[src/rtl/mux2_arbiter.sv]
// mux2_arbiter: round-robin owner of a shared 2:1 mux select with bounded tenure and registered output.
// Optional MUX_ARB_LOCK_EN adds a lock input that lets the owner extend its tenure past MAX_HOLD.
module mux2_arbiter #(
  parameter int W        = 1,
  parameter int MAX_HOLD = 4
) (
  input  logic         clk,
  input  logic         rst,
  input  logic         req_a,
  input  logic         req_b,
  input  logic [W-1:0] a,
  input  logic [W-1:0] b,
`ifdef MUX_ARB_LOCK_EN
  input  logic         lock,
`endif
  output logic         gnt_a,
  output logic         gnt_b,
  output logic         s,
  output logic [W-1:0] z,
  output logic         z_valid
);
  localparam int HW = $clog2(MAX_HOLD) + 1;
  localparam logic [1:0] IDLE  = 2'd0;
  localparam logic [1:0] GNT_A = 2'd1;
  localparam logic [1:0] GNT_B = 2'd2;
  localparam logic [HW-1:0] HOLD_MAX = HW'(MAX_HOLD - 1);
  logic [1:0]    state_q, state_d;
  logic [HW-1:0] hold_q, hold_d;
  logic          last_q, last_d, s_q, s_d, zv_q, lock_w, expire;
  logic [W-1:0]  z_q, z_d;
`ifdef MUX_ARB_LOCK_EN
  assign lock_w = lock;
`else
  assign lock_w = 1'b0;
`endif
  // last_q=1 means B was granted most recently, so A wins the next tie
  assign expire = (hold_q == HOLD_MAX) && !lock_w;
  always_comb begin
    state_d = IDLE;
    case (state_q)
      IDLE:    state_d = (req_a && req_b) ? (last_q ? GNT_A : GNT_B) : req_a ? GNT_A : req_b ? GNT_B : IDLE;
      GNT_A:   state_d = !req_a ? (req_b ? GNT_B : IDLE) : (req_b && expire) ? GNT_B : GNT_A;
      GNT_B:   state_d = !req_b ? (req_a ? GNT_A : IDLE) : (req_a && expire) ? GNT_A : GNT_B;
      default: state_d = IDLE;
    endcase
    hold_d = (state_d != state_q) ? '0 : (hold_q == HOLD_MAX) ? hold_q : hold_q + HW'(1);
    last_d = (state_d == GNT_A) ? 1'b0 : (state_d == GNT_B) ? 1'b1 : last_q;
    s_d    = (state_d == GNT_A) ? 1'b0 : (state_d == GNT_B) ? 1'b1 : s_q;
    z_d    = (state_q == GNT_B) ? b : (state_q == GNT_A) ? a : z_q;
  end
  always_ff @(posedge clk or posedge rst) begin
    if (rst) begin
      state_q <= IDLE;
      hold_q  <= '0;
      last_q  <= 1'b1;
      s_q     <= 1'b0;
      z_q     <= '0;
      zv_q    <= 1'b0;
    end else begin
      state_q <= state_d;
      hold_q  <= hold_d;
      last_q  <= last_d;
      s_q     <= s_d;
      z_q     <= z_d;
      zv_q    <= (state_q != IDLE);
    end
  end
  assign gnt_a   = (state_q == GNT_A);
  assign gnt_b   = (state_q == GNT_B);
  assign s       = s_q;
  assign z       = z_q;
  assign z_valid = zv_q;
endmodule

[config.mk]
export PLATFORM = ihp-sg13g2
export DESIGN_NAME = mux2_arbiter
export DESIGN_NICKNAME = d
export VERILOG_FILES = /design/src/rtl/mux2_arbiter.sv
export SDC_FILE = /design/constraint.sdc
export NUM_CORES = 1
export LEC_CHECK = 0
export BUFFER_PORTS_ARGS = -buffer_cell sg13g2_buf_2
export CAP_MARGIN = 30
export CORE_AREA = 18 18 81 84
export DETAILED_ROUTE_END_ITERATION = 7
export DIE_AREA = 0 0 99 102
export SYNTH_ARGS = -nofsm -noshare
export SYNTH_HDL_FRONTEND = slang
export SYNTH_SLANG_ARGS = --single-unit
[constraint.sdc]
create_clock -name clk -period 0.85 [get_ports clk]
set_input_delay 0.0425 -clock clk [delete_from_list [all_inputs] [get_ports clk]]
set_output_delay 0.0425 -clock clk [all_outputs]
set_load 0.01 [all_outputs]
==> results.cfg, run 1 <==
[drt]
drc = 0
vias = 395
post_drt_via_cell_ratio = 5.20
drt_first_pass_iters = 3
totalWireLength_um = 1350
drt.antenna.violating_nets = 0
drt_iter0_markers = 27
route.detailed.wl_per_inst_um = 17.7

[cells_and_area]
multi_input_area_um2 = 325
final-instance-count-excl-fill = 76
seqCellArea_um2 = 445
fillers = 288
drive_above_1_share = 0.237
flow.area_growth_from_synthesis_pct = 29.6
num-nets-final = 83
finish.instance_area_um2 = 1040
diode_count = 0
finalCoreUtilization = 0.260

[yosys]
post_synth_xor_area_fraction = 0
synth-simple-area-share = 0.208
synth.lib_cells_used.distinct = 16
synth_comb_area_leader = simple AND/OR/NAND/NOR gates
flip_flop_and_latch_count_after_synthesis = 9
syn-num-nets = 56
synth.area.mux_share = 0.0226
synth_compound_area_frac = 0.163
post_synth.cell_area_avg_um2 = 16.1
post_synthesis_cells = 50
synth.cell_area_um2 = 804
ys_seq_area_frac = 0.549
ys.warnings.count = 1

[setup_path]
regToRegSetupSlack_ns = -0.12
crit_fanout = 5
endpoint_required_time_on_the_critical_path_ns = 0.89
r2r_start = hold_q[2]
worst-setup-path-type = reg2reg
critPathLaunchType = flop
element_type_at_the_critical_path_end = flop
crit-reg2reg-capture = last_q
worst-r2r-cell-count = 4
arrival_ns = 1.01

[clock_tree]
clock-root-buffer = buf_2
worst_skew_pair.late_latency_ns = 0.15
clk_pin_slew_worst_paths_ns = 0.05
hold_buffers = 0
cts_max_level = 1
cts_tree = built
clock_sinks = 9
cts-root-to-sink-buffers = 2
cts_inserted_buffers = 3

[die]
die_y_um = 102
well_tap_count = 0
placement_rows = 17
floorplan.initialDensity = 0.200
design.portCount = 11
dieArea_um2 = 10100
design.core.area_um2 = 4010
die_outline_width_um = 99

[power]
p_total_mw = 1.09
power.static_leakage_nw = 187
p_per_area_nw_per_um2 = 1040
peakVddDrop_v = 0.00463

[sta]
totalNegativeSetupSlack_ns = -0.381
timing_hold_violations_final = 0
slew_headroom = 0.916
worst_slew_pin_slew_ns = 0.211
timing.final.crit_period_ns = 0.969
timing.final.setup_violations = 7
timing.final.ws_setup_ns = -0.119
hold_worst_slack_ns = 0.0954
worst_clock_skew_ns = 0.000200
rsz_0062_raised_after_global_routing = yes
clock.fmax_mhz = 1030
report.final.slew_viol_count = 0
number_of_max_fanout_violations_in_the_final_report = 0
final.period_utilization = 1.14

[global_routing]
grt_usage = 0.0223
gr-total-overflow = 0
grt_start_max_net_pins = 9
grt_pass1_vias = 416
grt_first_pass_wirelength_um = 2370
grt_antenna_before_repair = 0

[placed_design]
dpl-instance-area_um2 = 978
placement.setup.worst_slack_ns = -0.0642
routabilityCongestion = 0.451
place_inst = 69
numPortBuffers = 10
dp_hpwl_um = 1080

[status]
outcome = complete, but fails checks
failed_checks = negative setup slack

[min_path]
holdCritPathClass = in2async

[job]
drv_cap = 0
cell usage in the layout (no fill, tap or decap), drive strengths merged:
| cell type | Yosys | routed |
|---|---|---|
| a21o | 2 | 2 |
| a21oi | 5 | 5 |
| a221oi | 1 | 1 |
| buf | 1 | 26 |
| dfrbpq | 9 | 9 |
| inv | 7 | 8 |
| mux2 | 1 | 1 |
| nand2 | 5 | 5 |
| nand2b | 1 | 1 |
| nand3 | 2 | 2 |
| nand3b | 2 | 2 |
| nand4 | 1 | 1 |
| nor2 | 5 | 5 |
| nor2b | 2 | 2 |
| o21ai | 5 | 5 |
| or3 | 1 | 1 |
state kept, by name, indices dropped and copies added, names as in the netlist:
register	count
hold_q	3
state_q	2
last_q	1
s	1
z	1
z_valid	1
critical path, stage by stage, from the launching register on:
cell	delay [ns]
dfrbpq_1	0.18
nand3b_1	0.20
a21o_1	0.17
a221oi_1	0.19
a21o_1	0.11
cell type report:
type / instances / area share
multi-input combinational: 33 / 0.312
timing repair buffer: 23 / 0.193
inverter: 7 / 0.0366
clock buffer: 3 / 0.0261
clock inverter: 1 / 0.00523
sequential: 9 / 0.427
what timing repair did:
| item | in CTS | in global routing |
|---|---|---|
| pin swaps | 4 | 5 |
| setup buffers | 2 | 2 |
| setup endpoints to repair | 7 | 7 |
| gates resized for setup | 2 | 0 |
cell usage after synthesis:
cell	instances	area [µm²]
dfrbpq_1	9	441
inv_1	7	38.1
a21oi_1	5	45.4
nand2_1	5	36.3
nor2_1	5	36.3
o21ai_1	5	45.4
a21o_1	2	25.4
nand3_1	2	18.1
nand3b_1	2	25.4
nor2b_1	2	18.1
a221oi_1	1	14.5
buf_2	1	9.07
mux2_1	1	18.1
nand2b_1	1	9.07
nand4_1	1	10.9
or3_1	1	12.7
logic make-up (layout without fill, tap and decap cells):
kind of cell	Yosys count	after routing
buf+inv	8	34
mux	1	1
compound gates	13	13
flops	9	9
simple gates	19	19
how the worst max path moves through the flow:
| stage | cells after the start | slack (ns) | from | endpoint |
|---|---|---|---|---|
| after floorplan | 4 | -0.03 | hold_q[0] | last_q |
| after global placement | 4 | -0.02 | hold_q[2] | last_q |
| after detailed placement | 4 | -0.06 | hold_q[2] | last_q |
| after CTS | 6 | -0.04 | hold_q[2] | last_q |
| after global routing | 4 | -0.20 | hold_q[2] | last_q |
| final | 4 | -0.12 | hold_q[2] | last_q |
power by group:
part / switching (mW) / internal, mW
sequential: 0.0303 / 0.672
clock: 0.0818 / 0.0734
combinational: 0.110 / 0.118
layer usage:
layer   up-vias  track usage  wire [µm]
Metal3        2       0.0386        628
Metal1      226            -          -
Metal2      167       0.0517        710
Metal4        0            0          8
Metal5        -            0          0
Power figures use the tool's default switching activity.
==> run 2: changes to the inputs <==
--- a/config.mk
+++ b/config.mk
@@ -10,6 +10,7 @@
 export CORE_AREA = 18 18 81 84
 export DETAILED_ROUTE_END_ITERATION = 7
 export DIE_AREA = 0 0 99 102
+export SETUP_SLACK_MARGIN = 0.5
 export SYNTH_ARGS = -nofsm -noshare
 export SYNTH_HDL_FRONTEND = slang
 export SYNTH_SLANG_ARGS = --single-unit
==> run 2 against run 1 <==
  * Design area is 8.2% higher
  * Sequential power is 2% higher
  * Clock power hardly changed
  * Via count is 4.1% higher
  * Worst setup slack better by 0.019 ns
  * Hold slack worse by 0.016 ns
  * Critical endpoint unchanged
  * The run still ends with negative setup slack unresolved
==> results.cfg, run 2 (synthesis gave the netlist of run 1 again) <==
[sta]
report.final.slew_viol_count = 0
rsz_0062_raised_after_global_routing = yes
slew_headroom = 0.919
timing.final.ws_setup_ns = -0.0997
clock.fmax_mhz = 1050
worst_slew_pin_slew_ns = 0.202
worst_clock_skew_ns = 0.000397
timing.final.crit_period_ns = 0.950
timing_hold_violations_final = 0
number_of_max_fanout_violations_in_the_final_report = 0
final.period_utilization = 1.12
timing.final.setup_violations = 7

[setup_path]
critPathLaunchType = flop
arrival_ns = 0.99
endpoint_required_time_on_the_critical_path_ns = 0.89
element_type_at_the_critical_path_end = flop
crit_fanout = 4
crit-reg2reg-capture = last_q
worst-r2r-cell-count = 6
r2r_start = hold_q[2]
worst-setup-path-type = reg2reg
regToRegSetupSlack_ns = -0.1

[power]
power.static_leakage_nw = 182
peakVddDrop_v = 0.00466
p_per_area_nw_per_um2 = 1030
p_total_mw = 1.16

[status]
outcome = complete, but fails checks
failed_checks = negative setup slack

[cells_and_area]
finalCoreUtilization = 0.281
flow.area_growth_from_synthesis_pct = 40.2
multi_input_area_um2 = 345
drive_above_1_share = 0.383
seqCellArea_um2 = 450
num-nets-final = 88
top_register = hold_q
final-instance-count-excl-fill = 81
diode_count = 0
most-common-layout-cells = buf_2, buf_1, inv_1
fillers = 288
largest_registers = hold_q x3, state_q x2
commonest_non_fill_non_tap_cell_in_the_layout = buf_2
largest_register_ff_count = 3
finish.instance_area_um2 = 1130

[drt]
post_drt_via_cell_ratio = 5.07
drc = 0
drt_first_pass_iters = 4
route.detailed.wl_per_inst_um = 19.5
vias = 411
drt_iter0_markers = 28
totalWireLength_um = 1580
drt.antenna.violating_nets = 0

[global_routing]
grt_first_pass_wirelength_um = 2640
grt_start_max_net_pins = 9
gr-total-overflow = 0
grt_pass1_vias = 427
grt_antenna_before_repair = 0
grt_usage = 0.0251

[die]
floorplan.initialDensity = 0.200
well_tap_count = 0
design.core.area_um2 = 4010
die_y_um = 102
die_outline_width_um = 99
design.portCount = 11
placement_rows = 17
dieArea_um2 = 10100

[min_path]
holdCritPathClass = in2async

[clock_tree]
cts-root-to-sink-buffers = 2
clock-root-buffer = buf_2
clk_pin_slew_worst_paths_ns = 0.05
cts_tree = built
cts_max_level = 1
worst_skew_pair.late_latency_ns = 0.15
clock_sinks = 9
cts_inserted_buffers = 3

[placed_design]
dpl-instance-area_um2 = 962
place_inst = 67
numPortBuffers = 10
routabilityCongestion = 0.450

[job]
drv_cap = 0
==> run 2: cell count changes in the layout (fill, tap and decap cells not counted), sizes merged <==
cell	before	now
buf	26	31
==> run 2: report_power, final <==
part | switching [mW] | internal, mW
registers | 0.0364 | 0.679
logic | 0.127 | 0.161
clock network | 0.0838 | 0.0734
total | 0.247 | 0.914
==> run 2: area by class of cell <==
cell class	instances	share of cell area
clock buffer	3	0.0242
inverter	7	0.0354
sequential	9	0.399
multi-input combinational	33	0.306
clock inverter	1	0.00483
timing repair buffer	28	0.230
==> run 2: metrics by stage <==
step | worst slack, ns | hold slack [ns] | setup TNS (ns)
after floorplan | -0.0317 | 0.151 | -0.0317
after global placement | -0.0277 | 0.238 | -0.0952
after detailed placement | -0.117 | 0.242 | -0.558
after CTS | -0.0596 | 0.0747 | -0.250
after global routing | -0.196 | 0.0633 | -1.20
final | -0.0997 | 0.0793 | -0.574
==> run 2: how the worst max path moves through the flow <==
stage / end / slack, ns / startpoint / cells after the start
after CTS: last_q / -0.06 / hold_q[2] / 5
final: last_q / -0.1 / hold_q[2] / 6
after global placement: last_q / -0.03 / hold_q[2] / 4
after detailed placement: hold_q[1] / -0.12 / hold_q[2] / 5
after floorplan: last_q / -0.03 / hold_q[0] / 4
after global routing: last_q / -0.20 / hold_q[2] / 5
==> run 2: repair_timing <==
action                                  CTS  global route
hold buffers                              0             0
endpoints found under the setup margin   22            14
pin swaps                                 4             3
resized for setup                         8             4
setup buffers                             6             4
==> run 2: layer usage <==
layer | wire, µm | track usage | vias up
Metal4 | 10 | 0 | 0
Metal1 | - | - | 236
Metal2 | 937 | 0.0639 | 173
Metal5 | 0 | 0 | -
Metal3 | 632 | 0.0390 | 2
==> run 2: worst max-delay path, cell delays in order (launching register included) <==
cell      delay, ns
dfrbpq_1       0.19
nand3b_1       0.11
buf_1          0.10
nor2_2         0.04
o21ai_1        0.08
nand4_1        0.18
a21o_1         0.15
